## src/rtl/vsc8541_smi_pkg.sv

```systemverilog
// Shared SMI (Clause 22 MDIO) definitions for the VSC8541 responder and master.
package vsc8541_smi_pkg;

    // OP field encodings on the wire
    typedef enum logic [1:0] {
        OP_WRITE = 2'b01,
        OP_READ  = 2'b10
    } smi_op_t;

    // Responder frame-decode states
    typedef enum logic [2:0] {
        S_HUNT,
        S_ST,
        S_OP,
        S_PHYAD,
        S_REGAD,
        S_TA,
        S_DATA,
        S_SKIP
    } smi_state_t;

    localparam logic [1:0] SMI_ST_CODE = 2'b01;
    localparam int SMI_OP_W    = 2;
    localparam int SMI_PHYAD_W = 5;
    localparam int SMI_REGAD_W = 5;
    localparam int SMI_TA_W    = 2;
    localparam int SMI_DATA_W  = 16;

endpackage

```

## src/rtl/counter.sv

```systemverilog
// Generic up-counter with synchronous clear (priority) and count enable.
module counter #(
    parameter int WIDTH = 8
) (
    input  logic             clk,
    input  logic             i_reset,
    input  logic             i_clear,
    input  logic             i_en,
    output logic [WIDTH-1:0] o_count
);

    logic [WIDTH-1:0] count_q, count_d;

    // Clear wins over enable; count wraps naturally.
    always_comb begin
        count_d = count_q;
        if (i_clear) begin
            count_d = '0;
        end else if (i_en) begin
            count_d = count_q + 1'b1;
        end
    end

    // Count register.
    always_ff @(posedge clk) begin
        if (i_reset) begin
            count_q <= '0;
        end else begin
            count_q <= count_d;
        end
    end

    assign o_count = count_q;

endmodule

```

## src/rtl/vsc8541_smi_sync_edge.sv

```systemverilog
// Two-flop synchronizer with registered rise/fall pulses for one async input.
module vsc8541_smi_sync_edge (
    input  logic clk,
    input  logic i_reset,
    input  logic i_async,
    output logic o_level,
    output logic o_rise,
    output logic o_fall
);

    logic meta_q, meta_d;
    logic sync_q, sync_d;
    logic prev_q, prev_d;
    logic rise_q, rise_d;
    logic fall_q, fall_d;

    // Next-state for the synchronizer chain and the edge detector.
    // NOTE: every _d is assigned on every path of an always_comb, otherwise a latch is inferred.
    always_comb begin
        meta_d = i_async;
        sync_d = meta_q;
        prev_d = sync_q;
        rise_d = sync_q & ~prev_q;
        fall_d = ~sync_q & prev_q;
    end

    // Register chain; edge pulses are registered so input-to-pulse latency is 3 clk.
    // NOTE: sequential state uses <= so every flop samples pre-edge values regardless of statement order.
    always_ff @(posedge clk) begin
        if (i_reset) begin
            meta_q <= 1'b0;
            sync_q <= 1'b0;
            prev_q <= 1'b0;
            rise_q <= 1'b0;
            fall_q <= 1'b0;
        end else begin
            meta_q <= meta_d;
            sync_q <= sync_d;
            prev_q <= prev_d;
            rise_q <= rise_d;
            fall_q <= fall_d;
        end
    end

    assign o_level = sync_q;
    assign o_rise  = rise_q;
    assign o_fall  = fall_q;

endmodule

```

## src/rtl/vsc8541_smi_responder.sv

```systemverilog
// PHY-side Clause 22 SMI responder: oversamples MDC/MDIO, decodes frames for
// PHY_ADDR, strobes a 32x16 register file and serialises read data on MDIO.
module vsc8541_smi_responder
    import vsc8541_smi_pkg::*;
#(
    parameter logic [4:0] PHY_ADDR     = 5'd0,
    parameter int         PREAMBLE_LEN = 32
) (
    input  logic        clk,
    input  logic        i_reset,
    input  logic        i_mdc,
    input  logic        i_mdio,
    output logic        o_mdio,
    output logic        o_mdio_oe,
    output logic [4:0]  o_reg_addr,
    output logic        o_reg_re,
    input  logic [15:0] i_reg_rdata,
    output logic [15:0] o_reg_wdata,
    output logic        o_reg_we,
    output logic        o_frame_err,
    output logic        o_busy
);

    localparam logic [5:0] PRE_LEN    = 6'(PREAMBLE_LEN);
    localparam logic [5:0] ONES_MAX   = 6'd32;
    localparam logic [4:0] OP_LAST    = 5'(SMI_OP_W - 1);
    localparam logic [4:0] PHYAD_LAST = 5'(SMI_PHYAD_W - 1);
    localparam logic [4:0] REGAD_LAST = 5'(SMI_REGAD_W - 1);
    localparam logic [4:0] TA_LAST    = 5'(SMI_TA_W - 1);
    localparam logic [4:0] DATA_LAST  = 5'(SMI_DATA_W - 1);
    localparam logic [4:0] SKIP_LAST  = 5'(SMI_REGAD_W + SMI_TA_W + SMI_DATA_W - 1);

    // Conditioned inputs
    logic mdc_rise, mdc_level, mdc_fall;
    logic mdio_s, mdio_rise, mdio_fall;
    logic unused_sync;

    vsc8541_smi_sync_edge u_sync_mdc (
        .clk     (clk),
        .i_reset (i_reset),
        .i_async (i_mdc),
        .o_level (mdc_level),
        .o_rise  (mdc_rise),
        .o_fall  (mdc_fall)
    );

    vsc8541_smi_sync_edge u_sync_mdio (
        .clk     (clk),
        .i_reset (i_reset),
        .i_async (i_mdio),
        .o_level (mdio_s),
        .o_rise  (mdio_rise),
        .o_fall  (mdio_fall)
    );

    assign unused_sync = ^{mdc_level, mdc_fall, mdio_rise, mdio_fall};

    // Field bit counter, advanced on every sampled MDC edge
    logic [4:0] bit_cnt;
    logic       bit_clear;

    counter #(.WIDTH(5)) u_bit_cnt (
        .clk     (clk),
        .i_reset (i_reset),
        .i_clear (bit_clear),
        .i_en    (mdc_rise),
        .o_count (bit_cnt)
    );

    smi_state_t  state_q, state_d;
    logic [5:0]  ones_q, ones_d;
    logic        is_read_q, is_read_d;
    logic [15:0] shift_q, shift_d;
    logic [4:0]  reg_addr_q, reg_addr_d;
    logic [15:0] wdata_q, wdata_d;
    logic        mdio_q, mdio_d;
    logic        mdio_oe_q, mdio_oe_d;
    logic        reg_re_q, reg_re_d;
    logic        reg_we_q, reg_we_d;
    logic        frame_err_q, frame_err_d;
    logic        busy_q, busy_d;
    logic        capture_q, capture_d;

    logic [1:0] op_bits;
    logic [4:0] phy_bits;

    assign op_bits  = {shift_q[0], mdio_s};
    assign phy_bits = {shift_q[3:0], mdio_s};

    // Frame decode: next state, shift datapath, strobes and MDIO drive.
    always_comb begin
        state_d     = state_q;
        ones_d      = ones_q;
        is_read_d   = is_read_q;
        shift_d     = shift_q;
        reg_addr_d  = reg_addr_q;
        wdata_d     = wdata_q;
        mdio_d      = mdio_q;
        mdio_oe_d   = mdio_oe_q;
        reg_re_d    = 1'b0;
        reg_we_d    = 1'b0;
        frame_err_d = 1'b0;
        capture_d   = reg_re_q;

        // Register file answers one clk after the read strobe.
        if (capture_q) begin
            shift_d = i_reg_rdata;
        end

        if (mdc_rise) begin
            unique case (state_q)
                S_HUNT: begin
                    if (mdio_s) begin
                        if (ones_q != ONES_MAX) begin
                            ones_d = ones_q + 6'd1;
                        end
                    end else begin
                        // A 0 after a full preamble is the first ST bit.
                        ones_d = '0;
                        if (ones_q >= PRE_LEN) begin
                            state_d = S_ST;
                        end
                    end
                end
                S_ST: begin
                    if (mdio_s == SMI_ST_CODE[0]) begin
                        state_d = S_OP;
                    end else begin
                        frame_err_d = 1'b1;
                        state_d     = S_HUNT;
                    end
                end
                S_OP: begin
                    shift_d = {shift_q[14:0], mdio_s};
                    if (bit_cnt == OP_LAST) begin
                        if (op_bits == OP_READ) begin
                            is_read_d = 1'b1;
                            state_d   = S_PHYAD;
                        end else if (op_bits == OP_WRITE) begin
                            is_read_d = 1'b0;
                            state_d   = S_PHYAD;
                        end else begin
                            frame_err_d = 1'b1;
                            state_d     = S_HUNT;
                        end
                    end
                end
                S_PHYAD: begin
                    shift_d = {shift_q[14:0], mdio_s};
                    if (bit_cnt == PHYAD_LAST) begin
                        state_d = (phy_bits == PHY_ADDR) ? S_REGAD : S_SKIP;
                    end
                end
                S_REGAD: begin
                    reg_addr_d = {reg_addr_q[3:0], mdio_s};
                    if (bit_cnt == REGAD_LAST) begin
                        reg_re_d = is_read_q;
                        state_d  = S_TA;
                    end
                end
                S_TA: begin
                    if (is_read_q) begin
                        if (bit_cnt == 5'd0) begin
                            // Take the line and drive the TA zero.
                            mdio_oe_d = 1'b1;
                            mdio_d    = 1'b0;
                        end else begin
                            mdio_d  = shift_q[15];
                            shift_d = {shift_q[14:0], 1'b0};
                        end
                    end
                    if (bit_cnt == TA_LAST) begin
                        state_d = S_DATA;
                    end
                end
                S_DATA: begin
                    if (is_read_q) begin
                        if (bit_cnt == DATA_LAST) begin
                            // D0 has been sampled by the master: release.
                            mdio_oe_d = 1'b0;
                            mdio_d    = 1'b1;
                            state_d   = S_HUNT;
                        end else begin
                            mdio_d  = shift_q[15];
                            shift_d = {shift_q[14:0], 1'b0};
                        end
                    end else begin
                        shift_d = {shift_q[14:0], mdio_s};
                        if (bit_cnt == DATA_LAST) begin
                            wdata_d  = {shift_q[14:0], mdio_s};
                            reg_we_d = 1'b1;
                            state_d  = S_HUNT;
                        end
                    end
                end
                S_SKIP: begin
                    if (bit_cnt == SKIP_LAST) begin
                        state_d = S_HUNT;
                    end
                end
                default: state_d = S_HUNT;
            endcase
        end
    end

    // Bit counter restarts at each field boundary and idles at 0 while hunting.
    assign bit_clear = mdc_rise && ((state_d != state_q) || (state_q == S_HUNT));
    assign busy_d    = (state_d != S_HUNT);

    // State and datapath registers.
    // NOTE: the shift datapath is reset along with control so a reset mid-read can never replay stale data.
    always_ff @(posedge clk) begin
        if (i_reset) begin
            state_q     <= S_HUNT;
            ones_q      <= '0;
            is_read_q   <= 1'b0;
            shift_q     <= '0;
            reg_addr_q  <= '0;
            wdata_q     <= '0;
            mdio_q      <= 1'b1;
            mdio_oe_q   <= 1'b0;
            reg_re_q    <= 1'b0;
            reg_we_q    <= 1'b0;
            frame_err_q <= 1'b0;
            busy_q      <= 1'b0;
            capture_q   <= 1'b0;
        end else begin
            state_q     <= state_d;
            ones_q      <= ones_d;
            is_read_q   <= is_read_d;
            shift_q     <= shift_d;
            reg_addr_q  <= reg_addr_d;
            wdata_q     <= wdata_d;
            mdio_q      <= mdio_d;
            mdio_oe_q   <= mdio_oe_d;
            reg_re_q    <= reg_re_d;
            reg_we_q    <= reg_we_d;
            frame_err_q <= frame_err_d;
            busy_q      <= busy_d;
            capture_q   <= capture_d;
        end
    end

    assign o_mdio      = mdio_q;
    assign o_mdio_oe   = mdio_oe_q;
    assign o_reg_addr  = reg_addr_q;
    assign o_reg_re    = reg_re_q;
    assign o_reg_wdata = wdata_q;
    assign o_reg_we    = reg_we_q;
    assign o_frame_err = frame_err_q;
    assign o_busy      = busy_q;

endmodule

```

## config.mk

```make
export PLATFORM = asap7
export DESIGN_NAME = vsc8541_smi_responder
export DESIGN_NICKNAME = d
export VERILOG_FILES = /design/src/rtl/vsc8541_smi_pkg.sv /design/src/rtl/counter.sv /design/src/rtl/vsc8541_smi_sync_edge.sv /design/src/rtl/vsc8541_smi_responder.sv
export SDC_FILE = /design/constraint.sdc
export NUM_CORES = 1
export LEC_CHECK = 0
export ABC_AREA = 1
export BUFFER_PORTS_ARGS = -buffer_cell BUFx2_ASAP7_75t_R
export CORE_ASPECT_RATIO = 2
export CORE_MARGIN = 1.5
export CORE_UTILIZATION = 50
export CORNER = WC
export CTS_CLUSTER_DIAMETER = 25
export DETAILED_ROUTE_END_ITERATION = 8
export GPL_ROUTABILITY_DRIVEN = 0
export GPL_TIMING_DRIVEN = 0
export PLACE_DENSITY = 0.74
export SLEW_MARGIN = 20
export SYNTH_ARGS = -nofsm -noshare
export SYNTH_HDL_FRONTEND = slang
export SYNTH_SLANG_ARGS = --single-unit
```

## constraint.sdc

```tcl
# times in ps, capacitances in fF
create_clock -name clk -period 415 [get_ports clk]
set_clock_uncertainty 10 [all_clocks]
set_input_delay 41.5 -clock clk [delete_from_list [all_inputs] [get_ports clk]]
set_output_delay 41.5 -clock clk [all_outputs]
set_load 5 [all_outputs]
```

==> results.json, run 1 <==
{
  "rows": 55,
  "cts_tree": "built",
  "crit_path_max_fanout": 8,
  "fin_crit_ps": 456,
  "setup_violations": 46,
  "rsz0062_at_grt": "true",
  "grt_pass1_vias": 4158,
  "violations": "negative setup slack",
  "vias": 4275,
  "p_per_area_nw_per_um2": 3920,
  "fin_setup_tns_ps": -973,
  "fin_crit_sh_pct": 110,
  "ant_nets": 0,
  "cts.path.max_buffers": 2,
  "leakage_uw": 1.21,
  "cts.sinks": 65,
  "netlist_area_um2": 57.0,
  "startpoint_type": "flip-flop",
  "routed_via_density": 6.04,
  "syn-instance-count": 475,
  "max_slew_margin_pct": 66.5,
  "worst_pin_slew_ps": 107,
  "grt_overflow": 0,
  "numPortBuffers": 46,
  "clk_latency_ps": 94,
  "drt_wl_total_um": 1250,
  "yosys_warnings": 1,
  "dieArea_um2": 191,
  "place_hpwl_um": 901,
  "antennaDiodeCount": 0,
  "place_area_um2": 63.8,
  "die_h_um": 18.1,
  "fmax_mhz": 2200,
  "required_ps": 473,
  "core_area_um2": 111,
  "initial_core_util_pct": 51.1,
  "synth_top_area_cell": "DFFHQNx1",
  "drv_cap": 0,
  "dr_wl_m4_um": 59,
  "drc_errors": 0,
  "yosysMostFrequentCell": "DFFHQNx1",
  "slew_viol_final": 0,
  "die_x_um": 10.5,
  "nets": 613,
  "seq_area_frac_synth_pct": 33.3,
  "ys.flop_type": "DFFHQNx1",
  "synth.distinct_cells": 32,
  "drtPass1Iterations": 4,
  "cts_inserted_buffers": 9,
  "path_clk_slew_ps": 34,
  "grt_pass1_wl_um": 1950,
  "root_buffer": "BUFx4",
  "grt_usage_pct": 8.06,
  "ios": 47,
  "areaGrowthSynthToFinish_pct": 30.0,
  "synthTopCellsByArea": "DFFHQNx1 (33%), NAND2x1 (9.1%), OAI21x1 (6.3%)",
  "syn-num-nets": 495,
  "drive_gt1_share_pct": 45.5,
  "setup_ws_ps": -40.5,
  "path_class": "flip-flop to flip-flop",
  "async_reset_ff_share_pct": 0,
  "htreeDepth": 3,
  "status": "finished, violations left",
  "ys_seq_elements": 65,
  "ir_worst_vdd_mv": 2.38,
  "m2_length_um": 376,
  "avgSynthCellArea_um2": 0.120,
  "wl_per_cell_um": 1.76,
  "arrival_ps": 513,
  "ys_top_cells_by_count": "DFFHQNx1 (65), INVx1 (64), NAND2x1 (59)",
  "hold_viol": 0,
  "dr.first_iter.drc_count": 57,
  "end_kind": "flip-flop",
  "power.total_uw": 290,
  "min_path_type": "primary input to flip-flop",
  "grt_max_degree": 13,
  "synth_top_area_share_pct": 33.3,
  "wl_m3_um": 774,
  "post-route-cell-area_um2": 74.1
}
-- placed cells by master, fill, tap and decap left out, types with 2 or more instances in the layout --
cell,instances
NAND2x2,6
BUFx12f,6
AO21x1,7
BUFx10,2
OA21x2,24
OA211x2,23
DFFHQNx1,65
BUFx2,106
OR3x1,19
INVx2,4
OAI21x1,31
INVx1,61
BUFx6f,28
AOI21x1,27
INVx3,7
NOR2x2,7
XOR2x2,4
NAND3x1,4
AND3x1,8
NOR3x1,10
INVx5,3
NAND2x1,57
XNOR2x2,2
BUFx3,16
BUFx12,2
AND3x4,3
AND2x2,12
NOR2x1,32
BUFx4,9
-- critical path: stages (launching register included) --
cell and delay (ps):
DFFHQNx1 86, BUFx12 52, BUFx12f 30, NAND2x2 22
NOR2x1 26, INVx1 22, OA21x2 36, OAI21x1 20
XOR2x2 53, AOI21x1 17, BUFx6f 33, NOR3x1 19
-- final cells by class --
class | instances | area, µm²
Fill cell | 583 | 37.4
Multi-Input combinational cell | 286 | 31.0
Sequential cell | 65 | 19.0
Timing Repair Buffer | 123 | 10.8
Buffer | 36 | 4.58
Inverter | 72 | 3.46
Tap cell | 110 | 3.21
Clock buffer | 12 | 1.76
Clock inverter | 4 | 0.350
-- cells by family after synthesis --
group           share of synthesized area (%)
buf+inv                                  13.9
xor+xnor                                 1.69
compound gates                           22.7
simple gates                             28.4
flops                                    33.3
-- registers in the layout, summed over array words and instances (netlist names), 3 cells and up --
name               count
o_reg_addr             5
shift_q               16
ones_q                 6
state_q                3
u_bit_cnt.o_count      5
o_reg_wdata           16
-- power by group --
| group | switching [µW] | total (µW) | internal, µW | leakage, µW |
|---|---|---|---|---|
| Clock | 58.3 | 127 | 69.2 | 0.0389 |
| Sequential | 0.308 | 146 | 146 | 0.165 |
| Combinational | 8.16 | 16.4 | 7.20 | 1.01 |
| Total | 66.7 | 290 | 222 | 1.21 |
-- timing repair --
action	in CTS	in global routing
hold buffers	20	0
cloned	3	1
hold endpoints to repair	18	0
pin swaps	41	10
setup buffers	44	9
setup endpoints to repair	46	52
gates resized for setup	72	8
-- per-layer routing --
| metal | part of all wire [%] | track usage [%] |
|---|---|---|
| M3 | 62 | 21.2 |
| M6 | 0 | 0 |
| M4 | 4.7 | 1.66 |
| M7 | 0 | 0 |
| M2 | 30 | 13.0 |
| M5 | 2.9 | 2.29 |
-- worst paths after layout --
check                     start  depth (start not counted)  slack [ps]                   end
max                  state_q[1]                         11         -41  u_bit_cnt.o_count[0]
min                     i_reset                          3           6            state_q[0]
min reg2reg  u_sync_mdio.meta_q                          1          59   u_sync_mdio.o_level
max reg2reg          state_q[1]                         11         -41  u_bit_cnt.o_count[0]
-- per-stage QoR --
stage	hold WS [ps]	instances	worst slack [ps]	utilization [%]
floorplan	42.5	475	-24.3	-
global placement	63.8	631	-62.1	57.2
detailed placement	65.1	631	-65.2	57.2
CTS	6.74	698	-35.1	65.5
global route	7.70	708	-52.7	66.5
finish	6.21	708	-40.5	66.5
Note: power is estimated with default switching activity, not from simulation.
==> run 2, diff against run 1 <==
Settings changed: CORE_ASPECT_RATIO 2 to not set.
==> results.json, run 2 (synthesis gave the netlist of run 1 again) <==
{
  "die_h_um": 13.7,
  "post-route-cell-area_um2": 71.3,
  "ios": 47,
  "fin_crit_sh_pct": 108,
  "drc_errors": 0,
  "min_path_type": "primary input to flip-flop",
  "place_area_um2": 62.9,
  "dr.first_iter.drc_count": 54,
  "grt_overflow": 0,
  "p_per_area_nw_per_um2": 4100,
  "hold_slack_ps": 6.08,
  "wl_m3_um": 572,
  "hold_viol": 0,
  "dpl_worst_slack_ps": -58.9,
  "ir_worst_vdd_mv": 3.54,
  "swShare_pct": 22.6,
  "pwr-share-clk_pct": 44.6,
  "nets": 594,
  "status": "finished, violations left",
  "cts_inserted_buffers": 9,
  "drive_gt1_share_pct": 45.4,
  "grt_usage_pct": 7.58,
  "slew_viol_final": 0,
  "htreeDepth": 3,
  "root_buffer": "BUFx4",
  "cts_tree": "built",
  "ant_nets": 0,
  "critPathMaxStageDelay_ps": 85,
  "fmax_mhz": 2230,
  "core_area_um2": 112,
  "crit_path_max_fanout": 8,
  "m2_length_um": 430,
  "clk_latency_ps": 93,
  "fin_crit_ps": 448,
  "vias": 4083,
  "cts.sinks": 65,
  "mostFrequentLayoutCells": "BUFx2 (99), DFFHQNx1 (65), INVx1 (61)",
  "place_hpwl_um": 792,
  "initial_core_util_pct": 50.9,
  "grt_pass1_vias": 3983,
  "die_x_um": 13.7,
  "leakage_uw": 1.14,
  "dieArea_um2": 187,
  "routed_via_density": 6.21,
  "final_common_cell": "BUFx2",
  "end_kind": "flip-flop",
  "fin_util_pct": 63.6,
  "grt_pass1_wl_um": 1820,
  "worst_pin_slew_ps": 109,
  "drv_cap": 0,
  "pwr-share-comb_pct": 5.3,
  "crit_path_top_delay_cell": "DFFHQNx1",
  "p_sw_uw": 66.1,
  "setup_ws_ps": -33.1,
  "fin_setup_tns_ps": -601,
  "arrival_ps": 506,
  "areaGrowthSynthToFinish_pct": 25.0,
  "path_class": "flip-flop to flip-flop",
  "power.internal_uw": 225,
  "grt_max_degree": 13,
  "max_slew_margin_pct": 65.9,
  "wl_per_cell_um": 1.69,
  "violations": "negative setup slack",
  "dr_wl_m4_um": 67,
  "path_cells": "BUFx12, BUFx6f, NOR2x2, NAND2x2, NOR2x2, NAND2x2, NAND3x1, OAI21x1, XOR2x2, AOI21x1, BUFx6f, NOR3x1",
  "numPortBuffers": 46,
  "drtPass1Iterations": 2,
  "setup_violations": 26,
  "rsz0062_at_grt": "true",
  "required_ps": 473,
  "power_frac_seq_pct": 50.1,
  "antennaDiodeCount": 0,
  "drt_wl_total_um": 1110,
  "path_clk_slew_ps": 35,
  "cts.path.max_buffers": 2,
  "rows": 39,
  "startpoint_type": "flip-flop"
}
==> run 2: cell types whose count changed in the layout (fill, tap and decap cells not counted), sizes merged <==
cell and change:
INV -1, BUF -18
==> run 2: metal layers <==
layer	share of wire [%]	track usage, %	up-vias
M7	0	0	-
M6	0	0	0
M5	3.5	2.77	0
M4	6.0	1.81	40
M3	52	15.9	154
M2	39	16.3	2193
M1	-	-	1696
==> run 2: metrics by stage <==
step,std cells,power [µW]
4_1_cts,657,293
3_5_place_dp,599,165
3_3_place_gp,599,164
2_1_floorplan,475,161
6_report,657,292
5_1_grt,657,299
==> run 2: path summary, 6_finish.rpt <==
kind	from	endpoint	slack, ps	cells after the start
setup / recovery	state_q[1]	u_bit_cnt.o_count[0]	-33	12
hold / removal	i_reset	state_q[0]	6	3
setup reg to reg	state_q[1]	u_bit_cnt.o_count[0]	-33	12
hold reg to reg	u_sync_mdio.meta_q	u_sync_mdio.o_level	62	1
==> run 2: worst max-delay path: cells and delay by family, from the launching register on <==
| kind | cells | cell delay (ps) |
|---|---|---|
| AND/OR/NAND/NOR | 6 | 118 |
| flip-flops | 1 | 85 |
| XOR/XNOR | 1 | 52 |
| AO/OA/AOI/OAI | 2 | 39 |
| buffers and inverters | 3 | 115 |
==> run 2: repair_timing <==
item	4_1_cts	5_1_grt
endpoints found under the setup margin	46	49
endpoints found under the hold margin	18	0
hold buffers	20	0
pin swaps	29	19
cloned	3	1
setup buffers	28	7
resized for setup	53	30
==> run 2: power groups by stage <==
stage               clock network, µW  logic (µW)  registers (µW)
finish                            130        15.5             146
global route                      137        16.3             146
CTS                               131        15.3             146
detailed placement                  0        12.3             152
global placement                    0        12.2             152
floorplan                           0        8.43             152
==> run 2: layout make-up <==
| type | count | area, µm² |
|---|---|---|
| Tap cell | 78 | 2.27 |
| Buffer | 37 | 4.48 |
| Sequential cell | 65 | 19.0 |
| Timing Repair Buffer | 103 | 8.50 |
| Inverter | 72 | 3.44 |
| Fill cell | 591 | 40.8 |
| Clock buffer | 13 | 1.88 |
| Multi-Input combinational cell | 286 | 31.4 |
| Clock inverter | 3 | 0.306 |
